### src/rtl/ws2812_serializer.sv
// Pulls colour bytes from a trigger/data_request source and drives them MSB-first onto a WS2812 NRZ line,
// then holds the line low for the latch gap and reports frame completion or an aborted (underrun) frame.
module ws2812_serializer #(
  parameter int LEDS   = 32,
  parameter int T0H    = 4,
  parameter int T1H    = 9,
  parameter int TBIT   = 15,
  parameter int TRESET = 600
) (
  input  logic       clk,
  input  logic       rst,
  input  logic       trigger,
  input  logic [7:0] data_in,
  output logic       data_request,
  output logic       ws_out,
  output logic       busy,
  output logic       frame_done,
  output logic       underrun
);

  localparam int NBYTES = 3 * LEDS;
  localparam int BT_W   = (TBIT   > 1) ? $clog2(TBIT)   : 1;
  localparam int BC_W   = (NBYTES > 1) ? $clog2(NBYTES) : 1;
  localparam int RT_W   = (TRESET > 1) ? $clog2(TRESET) : 1;

  localparam logic [BT_W-1:0] TBIT_LAST = BT_W'(TBIT - 1);
  localparam logic [BT_W-1:0] T0H_C     = BT_W'(T0H);
  localparam logic [BT_W-1:0] T1H_C     = BT_W'(T1H);
  localparam logic [BC_W-1:0] BYTE_LAST = BC_W'(NBYTES - 1);
  localparam logic [RT_W-1:0] RST_LAST  = RT_W'(TRESET - 1);

  if (!(T0H > 0 && T0H < T1H && T1H < TBIT && TRESET > 0 && LEDS > 0)) begin : g_bad_timing
    $error("ws2812_serializer: timing parameters must satisfy 0 < T0H < T1H < TBIT, TRESET > 0, LEDS > 0");
  end

  typedef enum logic [1:0] {
    S_IDLE  = 2'd0,
    S_SEND  = 2'd1,
    S_LATCH = 2'd2
  } state_t;

  state_t          r_state;
  state_t          w_state_nxt;

  logic [7:0]      r_shift;
  logic [2:0]      r_bit_cnt;
  logic [BT_W-1:0] r_bit_tmr;
  logic [BC_W-1:0] r_byte_cnt;
  logic [RT_W-1:0] r_rst_tmr;
  logic            r_complete;
  logic            r_ws;
  logic            r_frame_done;
  logic            r_underrun;

  logic            w_bit_end;
  logic            w_byte_end;
  logic            w_last_byte;
  logic            w_latch_end;
  logic            w_req;
  logic            w_underrun;
  logic            w_done;
  logic [BT_W-1:0] w_thresh;

  assign w_bit_end   = (r_bit_tmr == TBIT_LAST);
  assign w_byte_end  = w_bit_end && (r_bit_cnt == 3'd7);
  assign w_last_byte = (r_byte_cnt == BYTE_LAST);
  assign w_latch_end = (r_rst_tmr == RST_LAST);
  assign w_thresh    = r_shift[7] ? T1H_C : T0H_C;

  always_ff @(posedge clk) begin
    if (rst) r_state <= S_IDLE;
    else     r_state <= w_state_nxt;
  end

  always_comb begin
    w_state_nxt = r_state;
    w_req       = 1'b0;
    w_underrun  = 1'b0;
    w_done      = 1'b0;
    case (r_state)
      S_IDLE: begin
        if (trigger) begin
          w_req       = 1'b1;
          w_state_nxt = S_SEND;
        end
      end
      S_SEND: begin
        if (w_byte_end) begin
          if (w_last_byte) begin
            w_state_nxt = S_LATCH;
          end else if (trigger) begin
            w_req = 1'b1;
          end else begin
            w_underrun  = 1'b1;
            w_state_nxt = S_LATCH;
          end
        end
      end
      S_LATCH: begin
        if (w_latch_end) begin
          w_state_nxt = S_IDLE;
          w_done      = r_complete;
        end
      end
      default: w_state_nxt = S_IDLE;
    endcase
  end

  // Control/timing registers: bit timer, bit/byte counters, latch timer, line and event pulses
  always_ff @(posedge clk) begin
    if (rst) begin
      r_bit_cnt    <= '0;
      r_bit_tmr    <= '0;
      r_byte_cnt   <= '0;
      r_rst_tmr    <= '0;
      r_complete   <= 1'b0;
      r_ws         <= 1'b0;
      r_frame_done <= 1'b0;
      r_underrun   <= 1'b0;
    end else begin
      r_frame_done <= w_done;
      r_underrun   <= w_underrun;
      r_ws         <= (r_state == S_SEND) && (r_bit_tmr < w_thresh);
      case (r_state)
        S_IDLE: begin
          if (w_req) begin
            r_bit_cnt  <= '0;
            r_bit_tmr  <= '0;
            r_byte_cnt <= '0;
          end
        end
        S_SEND: begin
          if (!w_bit_end) begin
            r_bit_tmr <= r_bit_tmr + BT_W'(1);
          end else begin
            r_bit_tmr <= '0;
            if (r_bit_cnt != 3'd7) begin
              r_bit_cnt <= r_bit_cnt + 3'd1;
            end else if (w_req) begin
              r_bit_cnt  <= '0;
              r_byte_cnt <= r_byte_cnt + BC_W'(1);
            end else begin
              r_rst_tmr  <= '0;
              r_complete <= w_last_byte;
            end
          end
        end
        S_LATCH: begin
          if (!w_latch_end) r_rst_tmr <= r_rst_tmr + RT_W'(1);
        end
        default: ;
      endcase
    end
  end

  // Shift register: loaded on every consumed byte, shifted at each intra-byte bit boundary
  always_ff @(posedge clk) begin
    if (w_req) begin
      r_shift <= data_in;
    end else if ((r_state == S_SEND) && w_bit_end && (r_bit_cnt != 3'd7)) begin
      r_shift <= {r_shift[6:0], 1'b0};
    end
  end

  // The request is a same-cycle handshake; reset must never let a byte be consumed
  assign data_request = w_req && !rst;
  assign ws_out       = r_ws;
  assign busy         = (r_state != S_IDLE);
  assign frame_done   = r_frame_done;
  assign underrun     = r_underrun;

endmodule

### config.mk
export PLATFORM = asap7
export DESIGN_NAME = ws2812_serializer
export DESIGN_NICKNAME = d
export VERILOG_FILES = /design/src/rtl/ws2812_serializer.sv
export SDC_FILE = /design/constraint.sdc
export NUM_CORES = 1
export LEC_CHECK = 0
export BUFFER_PORTS_ARGS = -buffer_cell BUFx2_ASAP7_75t_R
export CAP_MARGIN = 20
export CORE_ASPECT_RATIO = 2
export CORE_UTILIZATION = 29
export CORNER = BC
export DETAILED_ROUTE_END_ITERATION = 7
export GPL_TIMING_DRIVEN = 0
export PLACE_DENSITY_LB_ADDON = 0.12
export SLEW_MARGIN = 20
export SYNTH_ARGS = -nofsm -noshare
export SYNTH_HDL_FRONTEND = slang
export SYNTH_SLANG_ARGS = --single-unit
### constraint.sdc
# times in ps, capacitances in fF
create_clock -name clk -period 268 [get_ports clk]
set_input_delay 13.4 -clock clk [delete_from_list [all_inputs] [get_ports clk]]
set_output_delay 13.4 -clock clk [all_outputs]
set_load 2 [all_outputs]
======== Word level (Yosys, flattened, before mapping) ========
Cells that the tools add are included.
operators by class
  bitwise logic cells ..................... 6
  order comparisons ....................... 1
  reductions and logical operators ........ 19
  eq/ne operators ......................... 17
  mux-type cells .......................... 31
  $add $sub $neg .......................... 4
operator list
  kind                                                              number
  10-bit two-way mux                                                4
  7-bit two-way mux                                                 4
  10-bit one-hot mux with 2 select lines                            1
  2-bit inequality test (second input constant)                     9
  8-bit two-way mux                                                 2
  7-bit one-hot mux with 2 select lines                             1
  4-bit two-way mux                                                 3
  10-bit by 1-bit adder with 10-bit output (second input constant)  1
  10-bit equality test (second input constant)                      1
  2-bit two-way mux                                                 5
  5-bit AND reduction                                               2
  3-bit two-way mux                                                 3
  4-bit one-hot mux with 2 select lines                             1
  4-bit AND reduction                                               2
  2-bit nonzero test                                                4
  7-bit by 1-bit adder with 7-bit output (second input constant)    1
  7-bit equality test (second input constant)                       1
  3-bit inequality test (second input constant)                     2
  1-bit NOT                                                         6
  2-bit one-hot mux with 3 select lines                             1
  3-bit one-hot mux with 2 select lines                             1
  1-bit logical AND                                                 5
  4-bit by 1-bit adder with 4-bit output (second input constant)    1
  4-bit equality test (second input constant)                       1
  12 further kinds                                                  16
word-level totals
  register bits ........................... 38
  output and inout port bits .............. 5
  input port bits ......................... 11

======== Longest topological paths before layout ========
  word-level depth ........................ 8
  mapped depth ............................ 8
  mapped depth without buffers ............ 5

======== Least setup slack after synthesis ========
No wires, ideal clock.
  path type ............................... register to register
  from .................................... register r_byte_cnt[0]
  to ...................................... register r_byte_cnt[1]
  period minus slack after synthesis ...... 205.7 ps
  slack ................................... 62.3 ps
  buffers on the path ..................... 2
  library setup time ...................... 15.2 ps
  data arrival time ....................... 190.5 ps
  required time ........................... 252.8 ps
  stages on the path, launching flop included .. 8
  cell sequence ........................... DFFHQNx1 -> OR4x1 -> OA31x2 -> AO32x1 -> BUFx6f -> BUFx6f -> NAND2x1 -> AND3x2
on the way
  cells in the longest elaborated chain, start to end .. 6
  elaborated cells between the ends (all ways) .. 12
RTL lines
  element                                                                                         RTL line  source
  start: declaration                                                                              48        logic [BC_W-1:0] r_byte_cnt;
  start signal: assignment                                                                        141       r_byte_cnt <= r_byte_cnt + BC_W'(1);
  parallel branches: the longest is 6 deep, another holds 7-bit by 1-bit adder with 7-bit output  -
Parallel ways; which one is timed is not known. The select of a mux whose other input is x is not followed.
A chain may end at the register's enable or synchronous reset.

======== Worst setup path in the final report ========
  from .................................... register r_byte_cnt[0]
  to ...................................... output data_request
on the way
  cells in the longest elaborated chain, start to end .. 5
RTL lines
  element                                RTL line  source
  7-bit equality test                    66        assign w_last_byte = (r_byte_cnt == BYTE_LAST);
  1-bit two-way mux                      89        if (w_last_byte) begin
  1-bit two-way mux                      88        if (w_byte_end) begin
  1-bit one-hot mux with 2 select lines  80        case (r_state)
  1-bit logical AND                      166       assign data_request = w_req && !rst;
  end: declaration                       14        output logic data_request,
Every way passes these cells.

==> summary.txt <==
Yosys
  • Syn Inst Count: 234
  • Area leader, netlist: DFFHQNx1
  • Simple-gate portion of the synthesized area: 25.9%
  • Post-synth top area share: 37.3%
  • Mapped Area: 29.7 sq um
  • Async S/R FF share, synth: 0%
  • Largest cells by area after synthesis: DFFHQNx1 37%, INVx1 4.9%, OA21x2 4.5%
  • Register area share after synthesis: 37.3%
  • Syn nets: 245
  • Post-synthesis adder-cell area fraction: 0%
  • Largest family of logic cells by synthesized area: compound AO/OA/AOI/OAI gates
  • Count leader, synth: DFFHQNx1
  • XOR/XNOR share of the synthesized area: 0.540%
  • Most instantiated cells after synthesis: 38 x DFFHQNx1, 33 x INVx1, 15 x AND3x1
  • Compound-Gate Fraction of Synth Area: 27.0%
  • Mean post-synth cell area: 0.127 sq um
  • Distinct cells, synth: 34
  • Synth Warn #: 1
  • Top_reg_cell synth: DFFHQNx1
  • Flops & latches, synth: 38

Routing
  • Vias per std cell: 5.57
  • Final antenna-violating net count: 0
  • DRT iter0 DRCs: 23
  • Vias: 2077
  • DR DRC count: 0
  • M4 Wirelength: 17 um
  • M3 wire length: 376 um
  • M2 Routed Length: 208 um
  • First-pass DRT Iterations: 2
  • WL/cell: 1.67 um
  • Total routed wirelength: 622 um

Clock network
  • Clock latency on the worst-skew pair: 42 ps
  • CTS tree: built
  • CTS Root Cell: BUFx4
  • H-tree Lvls: 2
  • Inserted Clock Buffers: 5
  • Clock transition at the registers of the reported paths: 19 ps
  • Longest Clk Path Bufs: 2
  • Clock Sinks: 38

Min path
  • HP Start: data_in[2]
  • Hold Crit Endpoint: r_shift[2]
  • Hold Path Stages: 5
  • Min-Delay Path Class: in -> reg

Setup path
  • Crit path required time: 255 ps
  • Crit-path max cell delay: 45 ps
  • R2r endpoint: r_rst_tmr[4]
  • Crit Path Max Fanout: 10
  • WP data arrival: 246 ps
  • Worst path slowest cell: DFFHQNx2
  • Setup CP Type: reg -> out
  • Worst r2r path cells: 6
  • WP buf/inv: 3
  • Critical path startpoint category: flip-flop
  • Worst r2r src: r_rst_tmr[0]
  • Most frequent cell on the critical path: BUFx6f
  • CP Capture Type: output port
  • R2r setup slk: 56 ps
  • Top cell family by delay on the critical path: simple AND/OR/NAND/NOR gates
  • Worst-path cell chain: OR4x1 -> OA31x2 -> AO32x1 -> BUFx6f -> BUFx6f -> AND2x2 -> BUFx2

Timing
  • Fmax achieved: 3860 MHz
  • Slew headroom: 79.0%
  • Fin. Hold Viols: 0
  • RSZ-0062 raised after global routing: false
  • Min Clock Period, post-route: 259 ps
  • Final Cycle Share: 96.7%
  • Worst-Margin Slew: 67.4 ps
  • Hold slack: 5.57 ps
  • Final setup viols: 0
  • Worst Skew: 2.80 ps
  • Setup TNS: 0 ps
  • Slew Limit Fails: 0
  • Final worst slack: 8.81 ps

Global routing
  • Overflow after GRT: 0
  • Global-route usage over all layers: 5.45%
  • Number of global-route vias before repair: 2165
  • Largest net degree at the start of global routing: 13
  • First-pass GRT wire length: 1020 um

Placed design
  • Port bufs: 14
  • RePlAce Congestion: 0.517
  • Post-DP HPWL: 469 um
  • Dpl ws: 46.6 ps
  • Area of placed instances: 33.7 sq um

Die
  • DIE AREA: 149 sq um
  • Initial Util: 29.7%
  • Die width: 9.15 um
  • Core Area: 100 sq um
  • I/O pins: 16
  • Die Ht: 16.3 um
  • Rows: 52

Job
  • Maximum Capacitance Violations: 0

Cells and area
  • Number of antenna repair diodes: 0
  • Area grow syn2layout: 21.4%
  • Share of cells above drive strength 1: 36.1%
  • Final nets: 279
  • Final Cell Area: 36.0 sq um
  • # fillers: 516

Power
  • Worst vdd ir: 3320 uV
  • P per Cell Area: 13400 mW/mm^2
  • Tot Pwr: 482 uW
  • Static leakage: 21.2 nW

Run status
  • Status: finished clean
-- power by group --
part	switching (mW)	internal, mW
Combinational	0.0244	0.0232
Sequential	0.00565	0.223
Clock	0.0779	0.128
-- worst max path at each step --
| stage | end | slack (ps) | cells after the start | startpoint |
|---|---|---|---|---|
| 4_1_cts | data_request | 7 | 8 | r_state[0] |
| 3_3_place_gp | r_byte_cnt[2] | 48 | 7 | r_byte_cnt[0] |
| 6_report | data_request | 9 | 7 | r_byte_cnt[0] |
| 2_1_floorplan | r_byte_cnt[1] | 62 | 7 | r_byte_cnt[0] |
| 3_5_place_dp | r_byte_cnt[1] | 47 | 7 | r_byte_cnt[0] |
| 5_1_grt | data_request | 0.8 | 7 | r_byte_cnt[0] |
-- metal layers --
metal	vias up	global-route usage, %	share of wire, %
M7	-	0	0
M5	0	2.15	3.1
M3	43	13.7	60
M1	877	-	-
M6	0	0	0
M4	15	1.37	2.7
M2	1142	8.70	33
-- cell usage in the layout, fill, tap and decap left out, types with 13 or more instances in the layout --
| cell | synthesis | final |
|---|---|---|
| AND3x1 | 15 | 15 |
| NOR2x1 | 13 | 13 |
| OA21x2 | 13 | 13 |
| INVx1 | 33 | 32 |
| DFFHQNx1 | 38 | 37 |
| NAND2x1 | 13 | 13 |
| BUFx2 | 6 | 32 |
-- registers in the layout, summed over array words and instances (netlist names) --
| register | flops |
|---|---|
| r_complete | 1 |
| frame_done | 1 |
| r_rst_tmr | 10 |
| r_byte_cnt | 7 |
| ws_out | 1 |
| r_bit_cnt | 3 |
| r_bit_tmr | 4 |
| underrun | 1 |
| r_shift | 8 |
| r_state | 2 |
-- layout make-up --
cell class,count,area [sq um],area share (%)
flip-flops and latches,38,11.1,30.8
clock buffers,8,1.30,3.60
repair buffers,27,1.98,5.50
inverters,33,1.46,4.05
multi-input cells,151,15.8,44.0
well taps,104,3.03,8.42
plain buffers,12,1.31,3.64
-- metrics by stage --
step           util (%)  std cells
6_report           36.0        373
5_1_grt            36.0        373
2_1_floorplan         -        234
3_3_place_gp       33.7        352
4_1_cts            36.0        373
3_5_place_dp       33.7        352
-- cell families (layout without fill, tap and decap cells) --
family                    after synthesis  in the layout
AOI/OAI and AO/OA                      66             66
xor gates and xnor gates                1              1
and+or+nand+nor                        84             84
DFF                                    38             38
buffers and inverters                  45             80
-- worst min-delay path, delay by kind of cell --
family | cells | cell delay (ps)
AOI/OAI and AO/OA | 2 | 21
buffers and inverters | 3 | 27
-- timing repair --
action / CTS / global route
resized for setup: 1 / 1
setup endpoints to repair: 1 / 1
cloned: 0 / 0
endpoints found under the hold margin: 11 / 0
setup buffers: 1 / 0
hold buffers: 12 / 0
No activity file was read; power rests on OpenSTA's default activity.
